### src/rtl/div_const_pkg.sv
// Constants and shared types for the divide-by-113 controller and its digit-step table.
package div_const_pkg;

  localparam int N_BITS  = 60;
  localparam int DIGIT_W = 4;
  localparam int DIVISOR = 113;
  localparam int REM_W   = 7;
  localparam int NSTEP   = N_BITS / DIGIT_W;
  localparam int CNT_W   = 4;
  localparam int STEP_W  = REM_W + DIGIT_W;

  typedef enum logic [1:0] {
    IDLE = 2'd0,
    RUN  = 2'd1,
    DONE = 2'd2
  } state_e;

  typedef struct packed {
    logic [DIGIT_W-1:0] qd;
    logic [REM_W-1:0]   nr;
  } step_res_t;

endpackage

### src/rtl/div113_digit_step.sv
// One radix-2^DIGIT_W long-division step by the constant divisor, built from
// constant-threshold compares so it maps to table logic rather than a divider.
module div113_digit_step
  import div_const_pkg::*;
(
  input  logic [REM_W-1:0]   r_i,
  input  logic [DIGIT_W-1:0] d_i,
  output logic [DIGIT_W-1:0] qd_o,
  output logic [REM_W-1:0]   nr_o
);

  logic [STEP_W-1:0] v;
  logic [STEP_W-1:0] sub;
  step_res_t         res;

  assign v = {r_i, d_i};

  // r_i < DIVISOR keeps v below DIVISOR*2^DIGIT_W, so the largest matching multiple is the digit.
  always_comb begin
    res = '0;
    sub = '0;
    for (int k = 1; k < (1 << DIGIT_W); k++) begin
      if (int'(v) >= k * DIVISOR) begin
        res.qd = DIGIT_W'(k);
        sub    = STEP_W'(k * DIVISOR);
      end
    end
    res.nr = REM_W'(v - sub);
  end

  assign qd_o = res.qd;
  assign nr_o = res.nr;

endmodule

### src/rtl/div113_seq_ctrl.sv
// Sequential divide-by-113: MSB-first digit recurrence with valid/ready on both sides.
module div113_seq_ctrl
  import div_const_pkg::*;
(
  input  logic              clk,
  input  logic              rst,
  input  logic              in_valid,
  output logic              in_ready,
  input  logic [N_BITS-1:0] in_data,
  output logic              out_valid,
  input  logic              out_ready,
  output logic [N_BITS-1:0] out_quot,
  output logic [REM_W-1:0]  out_rem,
  output logic              busy
);

  localparam logic [1:0] S_IDLE = 2'(IDLE);
  localparam logic [1:0] S_RUN  = 2'(RUN);
  localparam logic [1:0] S_DONE = 2'(DONE);

  logic [1:0]         state_q, state_d;
  logic [N_BITS-1:0]  w_q, w_d;
  logic [REM_W-1:0]   r_q, r_d;
  logic [CNT_W-1:0]   cnt_q, cnt_d;
  logic [N_BITS-1:0]  quot_q, quot_d;
  logic [REM_W-1:0]   rem_q, rem_d;
  logic [DIGIT_W-1:0] step_qd;
  logic [REM_W-1:0]   step_nr;
  logic [N_BITS-1:0]  w_shift;

  div113_digit_step u_step (
    .r_i  (r_q),
    .d_i  (w_q[N_BITS-1 -: DIGIT_W]),
    .qd_o (step_qd),
    .nr_o (step_nr)
  );

  assign w_shift = {w_q[N_BITS-DIGIT_W-1:0], step_qd};

  always_comb begin
    state_d = state_q;
    w_d     = w_q;
    r_d     = r_q;
    cnt_d   = cnt_q;
    quot_d  = quot_q;
    rem_d   = rem_q;
    case (state_q)
      S_IDLE: begin
        if (in_valid) begin
          w_d     = in_data;
          r_d     = '0;
          cnt_d   = '0;
          state_d = S_RUN;
        end
      end
      S_RUN: begin
        w_d   = w_shift;
        r_d   = step_nr;
        cnt_d = cnt_q + 1'b1;
        // Result registers are separate from W so outputs hold steady outside DONE.
        if (cnt_q == CNT_W'(NSTEP - 1)) begin
          quot_d  = w_shift;
          rem_d   = step_nr;
          state_d = S_DONE;
        end
      end
      S_DONE: begin
        if (out_ready) state_d = S_IDLE;
      end
      default: state_d = S_IDLE;
    endcase
  end

  always_ff @(posedge clk) begin
    if (rst) begin
      state_q <= S_IDLE;
      w_q     <= '0;
      r_q     <= '0;
      cnt_q   <= '0;
      quot_q  <= '0;
      rem_q   <= '0;
    end else begin
      state_q <= state_d;
      w_q     <= w_d;
      r_q     <= r_d;
      cnt_q   <= cnt_d;
      quot_q  <= quot_d;
      rem_q   <= rem_d;
    end
  end

  assign in_ready  = (state_q == S_IDLE);
  assign out_valid = (state_q == S_DONE);
  assign busy      = (state_q != S_IDLE);
  assign out_quot  = quot_q;
  assign out_rem   = rem_q;

endmodule

### config.mk
export PLATFORM = asap7
export DESIGN_NAME = div113_seq_ctrl
export DESIGN_NICKNAME = d
export VERILOG_FILES = /design/src/rtl/div_const_pkg.sv /design/src/rtl/div113_digit_step.sv /design/src/rtl/div113_seq_ctrl.sv
export SDC_FILE = /design/constraint.sdc
export NUM_CORES = 1
export LEC_CHECK = 0
export ABC_AREA = 1
export BUFFER_PORTS_ARGS = -buffer_cell BUFx2_ASAP7_75t_R
export CAP_MARGIN = 10
export CORE_MARGIN = 1
export CORE_UTILIZATION = 50
export CORNER = BC
export CTS_BUF_LIST = BUFx16f_ASAP7_75t_R
export CTS_CLUSTER_SIZE = 40
export DETAILED_ROUTE_END_ITERATION = 8
export PLACE_DENSITY = 0.75
export SYNTH_ARGS = -nofsm -noshare
export SYNTH_HDL_FRONTEND = slang
export SYNTH_HIERARCHICAL = 1
export SYNTH_MINIMUM_KEEP_SIZE = 0
export SYNTH_SLANG_ARGS = --single-unit
### constraint.sdc
# times in ps, capacitances in fF
create_clock -name clk -period 340 [get_ports clk]
set_clock_uncertainty 5 [all_clocks]
set_input_delay 34 -clock clk [delete_from_list [all_inputs] [get_ports clk]]
set_output_delay 34 -clock clk [all_outputs]
set_load 1 [all_outputs]
==> flow_summary.json, run 1 <==
{
  "initial_core_util_pct": 50.75,
  "drc_errors": 0,
  "yosysWarnings": 33,
  "initialDrtViolationCount": 218,
  "clock_latency_ps": 50,
  "nNetsFinal": 1228,
  "worst_pin_slew_ps": 164.9,
  "layout_commonest_cell": "AOI21x1",
  "synthAdderAreaFrac_pct": 0.1574,
  "crit_fanout": 6,
  "grt_overflow_total": 0,
  "synth_comb_area_leader": "compound AO/OA/AOI/OAI gates",
  "max_freq_mhz": 3051,
  "wire_per_inst_um": 2.009,
  "r2r_setup_slack_ps": 12,
  "synthDistinctLibCells": 33,
  "status": "complete, no violations",
  "max_slew_margin_pct": 48.47,
  "critPathRequiredTime_ps": 373,
  "drt-total-wl_um": 2598,
  "viasPerCell": 7.110,
  "layout_common_cells": "AOI21x1, INVx1, DFFHQNx1",
  "post-place-ws_ps": 0.7567,
  "routabilityCongestion": 0.5555,
  "vdd_drop_max_mv": 11.59,
  "crit_type": "reg2reg",
  "hold_violations": 0,
  "cp_data_arrival_time_ps": 361,
  "finalMaxSlewViolations": 0,
  "hold_end": "w_q[33]",
  "hold_ws_ps": 2.155,
  "finalCriticalPeriod_ps": 327.8,
  "clk_path_buf_depth": 2,
  "r2r-start": "r_q[3]",
  "p_leak_nw": 89.77,
  "dp_hpwl_um": 1855,
  "drive_above_1_share_pct": 29.36,
  "start_kind": "flop",
  "h-tree-depth": 4,
  "area_growth_pct": 12.73,
  "finalCritPeriodShare_pct": 96.41,
  "track_usage_pct": 9.733,
  "maxCapViolations": 0,
  "fp.dieH_um": 18.10,
  "vias": 9193,
  "rsz0062_at_grt": "no",
  "die_area_um2": 327.7,
  "synth-xor-area-share_pct": 1.001,
  "holdPathStages": 4,
  "firstDrtPassIters": 3,
  "dr_wl_m4_um": 262,
  "m2Wirelength_um": 1020,
  "ys_seq_elements": 140,
  "grt_pass1_vias": 8517,
  "syn_area_um2": 129.7,
  "core_area_um2": 255.5,
  "cts_buffers": 17,
  "avgSynthCellArea_um2": 0.1231,
  "hold_path.class": "in2reg",
  "synth-compound-area-share_pct": 37.69,
  "clock_sinks": 140,
  "clk_pin_slew_worst_paths_ps": 11,
  "placed_area_um2": 138.2,
  "critPathCaptureType": "flop",
  "timing.rr.end": "r_q[6]",
  "route.m3.wl_um": 1263,
  "placementRows": 59,
  "die_w_um": 18.10,
  "fin_area_um2": 146.2,
  "dr.max_layer_used": "M5",
  "grt_pass1_wl_um": 4163,
  "finalSetupViolCount": 0,
  "synthSimpleGateAreaFrac_pct": 16.71,
  "min_from": "in_data[33]",
  "n_antenna_cell": 0,
  "cts_root_buf": "BUFx16f",
  "cellPowerDensity_nw_per_um2": 20250,
  "portBuffers": 133,
  "cts_tree": "done",
  "grt_max_degree": 71,
  "setup_ws_ps": 12.22,
  "netlist_instances": 1053,
  "syn_nets": 1118,
  "io-pin-count": 134,
  "reg2regPathDepth": 20,
  "power_mw": 2.960,
  "ant_nets": 0,
  "synth.yosys.seq_area_share_pct": 31.49
}
-- layout make-up --
| class | instances | area [um2] |
|---|---|---|
| Multi-Input combinational cell | 640 | 72.51 |
| Timing Repair Buffer | 178 | 14.00 |
| Tap cell | 118 | 3.441 |
| Inverter | 186 | 8.515 |
| Clock buffer | 18 | 5.774 |
| Clock inverter | 13 | 1.108 |
| Fill cell | 1368 | 109.3 |
| Sequential cell | 140 | 40.82 |
-- cells by family after synthesis --
kind of cell    Yosys count
buf+inv                 273
fa+ha+maj                 1
compound gates          446
flops                   140
simple gates            185
xor+xnor                  8
-- metal layers --
layer,GRT usage [%],up-vias
M4,3.143,67
M3,19.35,465
M5,1.619,0
M7,0,-
M2,23.31,5002
M1,-,3659
M6,0,0
-- timing repair --
item                                    4_1_cts  5_1_grt
endpoints found under the setup margin        1        1
setup buffers                                 0        6
gates resized for setup                       1        6
hold buffers                                  4        0
hold endpoints to repair                      4        0
-- cells in the mapped netlist, drive strengths merged --
master | number | share of area [%]
OR3 | 2 | 0.13
FA | 1 | 0.16
OR4 | 2 | 0.16
DFFHQN | 140 | 31
OA21 | 76 | 6.0
AO21 | 73 | 4.9
OR2 | 2 | 0.13
AND5 | 1 | 0.090
XOR2 | 7 | 0.88
AND2 | 19 | 1.3
INV | 186 | 6.4
AOI21 | 209 | 19
NOR2 | 31 | 2.1
BUF | 87 | 6.5
AOI211 | 1 | 0.13
NAND3 | 71 | 8.8
OA211 | 1 | 0.090
NAND2 | 40 | 2.8
XNOR2 | 1 | 0.12
AND4 | 1 | 0.079
OAI21 | 85 | 7.6
OAI22 | 1 | 0.11
AND3 | 16 | 1.1
-- how the worst max path moves through the flow --
stage,cells past startpoint,startpoint,slack (ps),end
floorplan,22,r_q[6],-3,r_q[6]
global placement,19,r_q[0],5,r_q[6]
detailed placement,19,r_q[0],0.8,r_q[6]
CTS,17,r_q[2],2,r_q[6]
global route,20,r_q[3],0.8,r_q[6]
finish,20,r_q[3],12,r_q[6]
-- where the power goes --
part	internal, mW	switching [mW]
combinational	0.601	0.831
sequential	0.684	0.0226
clock	0.505	0.315
-- per-stage QoR --
step,utilization (%),cells,setup TNS (ps)
6_report,57.21,1293,0
5_1_grt,57.21,1293,0
4_1_cts,56.92,1287,0
3_5_place_dp,54.11,1252,0
3_3_place_gp,54.11,1252,0
2_1_floorplan,-,1053,-2.641
-- sequential cells by signal (all words and copies together) (netlist names) --
register  flops
out_rem       7
out_quot     60
r_q           7
cnt_q         4
w_q          60
state_q       2
-- worst max-delay path, stage by stage, from the launching register on --
cell and delay, ps:
DFFHQNx1 37, INVx2 17, NOR2x2 19, BUFx3 18, NAND2x1 9, OAI21x1 12, NAND3x1 17, AOI21x1 12
OAI21x1 12, AOI21x1 9, OAI21x1 16, NAND2x2 11, FAx1 16, INVx1 13, AOI21x1 15, INVx2 9
AOI21x1 10, OAI21x1 9, NAND2x1 12, AND3x1 19, OA21x2 15
(Power assumes the default switching activity.)
==> inputs of run 2 (changes only) <==
PLACE_DENSITY = 0.76   (was 0.75)
SYNTH_HIERARCHICAL = unset   (was 1)
SYNTH_MINIMUM_KEEP_SIZE = unset   (was 0)
==> flow_summary.json, run 2 <==
{
  "clock_latency_ps": 48,
  "dominantRegCellSynth": "DFFHQNx1",
  "setup-tns-final_ps": -28.60,
  "grt_max_degree": 90,
  "yosysMostFrequentCell": "OA21x2",
  "die_area_um2": 292.3,
  "hold_path.class": "in2reg",
  "cts_buffers": 17,
  "critPathRequiredTime_ps": 378,
  "finalCriticalPeriod_ps": 350.9,
  "avgSynthCellArea_um2": 0.1171,
  "syn_nets": 1038,
  "ys_seq_elements": 140,
  "setup_ws_ps": -10.93,
  "slowest_delay_ps": 38,
  "synth_top_area_share_pct": 35.82,
  "nNetsFinal": 1181,
  "fillerInstances": 1167,
  "die_w_um": 17.10,
  "max_slew_margin_pct": 49.43,
  "io-pin-count": 134,
  "viasPerCell": 7.098,
  "drive_above_1_share_pct": 48.01,
  "finalSetupViolCount": 3,
  "multi_input_area_um2": 59.37,
  "track_usage_pct": 10.73,
  "firstDrtPassIters": 3,
  "crit_path_cell_trace": "BUFx6f -> NOR2x2 -> NAND2x2 -> NOR2x2 -> NOR2x2 -> NOR2x1 -> OAI21x1 -> AOI21x1 -> OAI21x1 -> AOI21x1 -> OAI21x1 -> AOI21x1 -> NAND2x2 -> FAx1 -> INVx1 -> AND3x1 -> AOI211x1 -> BUFx3 -> XOR2x1 -> AO21x1 -> AND2x4",
  "clock_sinks": 140,
  "layout_commonest_cell": "OA21x2",
  "rsz0062_at_grt": "yes",
  "clk_path_buf_depth": 2,
  "cp_data_arrival_time_ps": 389,
  "routabilityCongestion": 0.5627,
  "placementRows": 55,
  "synthDistinctLibCells": 36,
  "cts_tree": "done",
  "drt-total-wl_um": 2523,
  "yosysWarnings": 1,
  "fp.dieH_um": 17.10,
  "crit_fanout": 7,
  "p_leak_nw": 94.79,
  "core_area_um2": 223.7,
  "violations": "setup timing",
  "fin_area_um2": 135.8,
  "clk_pin_slew_worst_paths_ps": 10,
  "critPathSlowestCell": "DFFHQNx1",
  "netlist_instances": 973,
  "vias": 8794,
  "crit_type": "reg2reg",
  "start_kind": "flop",
  "yosysTopAreaCell": "DFFHQNx1",
  "ant_nets": 0,
  "max_freq_mhz": 2850,
  "worst_pin_slew_ps": 161.8,
  "ys_top_cells_by_area": "DFFHQNx1, OA21x2, AO21x1, INVx1, AND3x1",
  "vdd_drop_max_mv": 6.562,
  "maxCapViolations": 0,
  "status": "finished, violations left",
  "grt_overflow_total": 0,
  "n_antenna_cell": 0,
  "drc_errors": 0,
  "grt_pass1_vias": 8276,
  "critPathCaptureType": "flop",
  "synthTopCellsByCount": "OA21x2, INVx1, DFFHQNx1, AO21x1, AND3x1",
  "dp_hpwl_um": 1623,
  "post-place-ws_ps": -8.249,
  "placed_area_um2": 125.1,
  "finalCritPeriodShare_pct": 103.2,
  "cts_root_buf": "BUFx16f",
  "hold_violations": 0,
  "cellPowerDensity_nw_per_um2": 20530,
  "layout_common_cells": "OA21x2, INVx1, DFFHQNx1",
  "syn_area_um2": 114.0,
  "synth.yosys.seq_area_share_pct": 35.82,
  "finalMaxSlewViolations": 0,
  "h-tree-depth": 4,
  "portBuffers": 133,
  "area_growth_pct": 19.14,
  "grt_pass1_wl_um": 4018,
  "seqCellArea_um2": 40.87,
  "initial_core_util_pct": 50.94,
  "async_flop_share_pct": 0,
  "initialDrtViolationCount": 194,
  "wire_per_inst_um": 2.036
}
[run 2: cell types whose count changed after synthesis, sizes merged, moves of 10 or more]
cell	delta
AND3	+50
AOI21	-178
BUF	-16
INV	-10
NAND3	-69
NOR2	+15
OA21	+166
OAI21	-54
[run 2: stage by stage]
step	hold WS, ps	instances	total power, mW	util [%]
6_report	6.277	1239	2.788	60.69
5_1_grt	7.516	1239	2.862	60.69
4_1_cts	0.03049	1230	2.738	60.26
3_5_place_dp	31.19	1185	1.835	55.91
3_3_place_gp	31.02	1185	1.831	55.91
2_1_floorplan	30.13	973	1.685	-
[run 2: worst max-delay path: cells and delay by family (launching register included)]
kind / cells / cell delay (ps)
buffers and inverters: 3 / 55
adders and majority gates: 1 / 14
xor gates and xnor gates: 1 / 18
AOI/OAI and AO/OA: 8 / 99
DFF: 1 / 38
and+or+nand+nor: 8 / 113
[run 2: what timing repair did]
action	4_1_cts	5_1_grt
setup buffers	11	8
resized for setup	7	3
pin swaps	11	10
hold buffers	2	1
hold endpoints to repair	2	1
setup endpoints to repair	3	7
[run 2: final timing paths]
path	from	endpoint	slack, ps	cells after the start
max	r_q[2]	r_q[4]	-11	21
min	rst	state_q[0]	6	2
max reg2reg	r_q[2]	r_q[4]	-11	21
min reg2reg	out_quot[7]	out_quot[7]	31	1
[run 2: routing by layer]
metal  wire, um  global-route usage [%]  up-vias
M7            0                       0        -
M6            0                       0        0
M5           80                   2.770        0
M4          269                   3.752       89
M3         1212                   21.58      522
M2          961                   24.19     4723
M1            -                       -     3460
[run 2: cells by family (layout without fill, tap and decap cells)]
| logic type | after synthesis | after routing | synth area share [%] |
|---|---|---|---|
| buf+inv | 247 | 403 | 12.31 |
| compound gates | 397 | 397 | 35.58 |
| fa+ha+maj | 1 | 1 | 0.1791 |
| simple gates | 183 | 183 | 15.39 |
| flops | 140 | 140 | 35.82 |
| xor+xnor | 5 | 5 | 0.7292 |
[run 2: final cells by class]
cell class / count / area share, %
Tap cell: 110 / 2.362
Clock buffer: 18 / 4.252
Sequential cell: 140 / 30.10
Timing Repair Buffer: 195 / 11.53
Multi-Input combinational cell: 586 / 43.72
Clock inverter: 14 / 1.997
Inverter: 176 / 6.035
[run 2: report_power, final]
part | internal (mW) | switching [mW] | total, mW
logic | 0.556 | 0.671 | 1.23
registers | 0.676 | 0.0210 | 0.697
clock network | 0.516 | 0.348 | 0.863
total | 1.75 | 1.04 | 2.79
==> inputs of run 3 (changes only) <==
GPL_TIMING_DRIVEN = 0   (was unset)
==> flow_summary.json, run 3 (same netlist as run 2, synthesis figures left out) <==
{
  "status": "finished, violations left",
  "violations": "setup timing",
  "routabilityCongestion": 0.5927,
  "power_mw": 2.798,
  "finalMaxSlewViolations": 0,
  "grt_pass1_wl_um": 4058,
  "cts_buffers": 17,
  "cts_root_buf": "BUFx16f",
  "h-tree-depth": 4,
  "p_leak_nw": 97.25,
  "clk_pin_slew_worst_paths_ps": 9,
  "vias": 8853,
  "core_area_um2": 223.7,
  "grt_max_degree": 17,
  "crit_type": "reg2reg",
  "die_area_um2": 292.3,
  "layout_common_cells": "OA21x2, BUFx2, INVx1",
  "n_antenna_cell": 0,
  "grt_pass1_vias": 8197,
  "critPathCaptureType": "flop",
  "reg2regPathDepth": 22,
  "post-place-ws_ps": -48.09,
  "hold_path.class": "in2reg",
  "layout_commonest_cell": "OA21x2",
  "setup_ws_ps": -3.947,
  "area_growth_pct": 21.20,
  "nNetsFinal": 1221,
  "clk_path_buf_depth": 2,
  "drive_above_1_share_pct": 49.44,
  "vdd_drop_max_mv": 7.555,
  "firstDrtPassIters": 4,
  "grt_overflow_total": 0,
  "cellPowerDensity_nw_per_um2": 20260,
  "max_slew_margin_pct": 81.59,
  "track_usage_pct": 10.99,
  "drt-total-wl_um": 2587,
  "initial_core_util_pct": 50.94,
  "cp_data_arrival_time_ps": 375,
  "finalCritPeriodShare_pct": 101.2,
  "fp.dieH_um": 17.10,
  "worst_pin_slew_ps": 58.92,
  "dp_cells": 1216,
  "crit_fanout": 5,
  "dp_hpwl_um": 1934,
  "clock_sinks": 140,
  "portBuffers": 133,
  "rsz0062_at_grt": "yes",
  "wire_per_inst_um": 2.023,
  "maxCapViolations": 0,
  "cts_tree": "done",
  "initialDrtViolationCount": 160,
  "viasPerCell": 6.922,
  "critPathRequiredTime_ps": 371,
  "drc_errors": 0,
  "placementRows": 55,
  "finalCriticalPeriod_ps": 343.9,
  "hold_ws_ps": 1.704,
  "finalNonFillerCells": 1279,
  "clock_latency_ps": 47,
  "start_kind": "flop",
  "ant_nets": 0,
  "io-pin-count": 134,
  "hold_violations": 0,
  "holdPathStages": 3,
  "die_w_um": 17.10,
  "finalSetupViolCount": 2,
  "max_freq_mhz": 2907
}
## run 3: where the power goes
group / internal, mW / switching (mW) / leakage (nW)
Combinational: 0.543 / 0.674 / 66.9
Clock: 0.560 / 0.326 / 7.43
Sequential: 0.676 / 0.0184 / 22.9
## run 3: repair_timing
item / 4_1_cts / 5_1_grt
hold endpoints to repair: 0 / 1
resized for setup: 13 / 1
pin swaps: 18 / 12
setup buffers: 25 / 5
hold buffers: 0 / 1
cloned: 0 / 0
endpoints found under the setup margin: 6 / 3
## run 3: final timing paths
| kind | from | endpoint | slack [ps] |
|---|---|---|---|
| setup / recovery | r_q[4] | out_rem[6] | -4 |
| hold / removal | in_valid | state_q[0] | 2 |
| setup reg to reg | r_q[4] | out_rem[6] | -4 |
| hold reg to reg | out_quot[6] | out_quot[6] | 33 |
## run 3: per-stage QoR
| stage | util [%] | TNS (ps) | instance area [um2] |
|---|---|---|---|
| 2_1_floorplan | - | -59.55 | 114.0 |
| 3_5_place_dp | 56.71 | -193.9 | 126.9 |
| 6_report | 61.74 | -7.666 | 138.1 |
| 4_1_cts | 61.51 | -4.678 | 137.6 |
| 5_1_grt | 61.74 | -38.48 | 138.1 |
| 3_3_place_gp | 56.71 | -179.3 | 126.9 |
## run 3: per-layer routing
layer	vias up	wire length, um	global-route usage, %
M1	3540	-	-
M3	525	1235	21.65
M6	0	0	0
M7	-	0	0
M4	97	285	3.670
M2	4691	988	25.61
M5	0	78	2.742
## run 3: layout make-up
class,instances,area [um2]
fillers,1188,85.60
multi-input cells,586,59.24
repair buffers,164,12.45
flip-flops and latches,140,40.87
clock inverters,12,1.793
well taps,110,3.208
clock buffers,20,6.415
inverters,176,8.223
plain buffers,71,5.934
## run 3: critical path: stages (launching register included)
cell and delay (ps):
DFFHQNx1 40, BUFx6f 19, NAND2x2 14, NOR2x1 13, NAND2x2 15, NOR2x2 10
NOR2x1 9, OAI21x1 8, AOI21x1 10, OAI21x1 9, AOI21x1 11, OAI21x1 8
AOI21x1 17, NAND2x2 10, FAx1 17, INVx1 11, AND3x1 15, AOI211x1 23
BUFx3 20, OAI21x1 8, AOI21x1 14, NOR2x1 13, AOI21x1 9
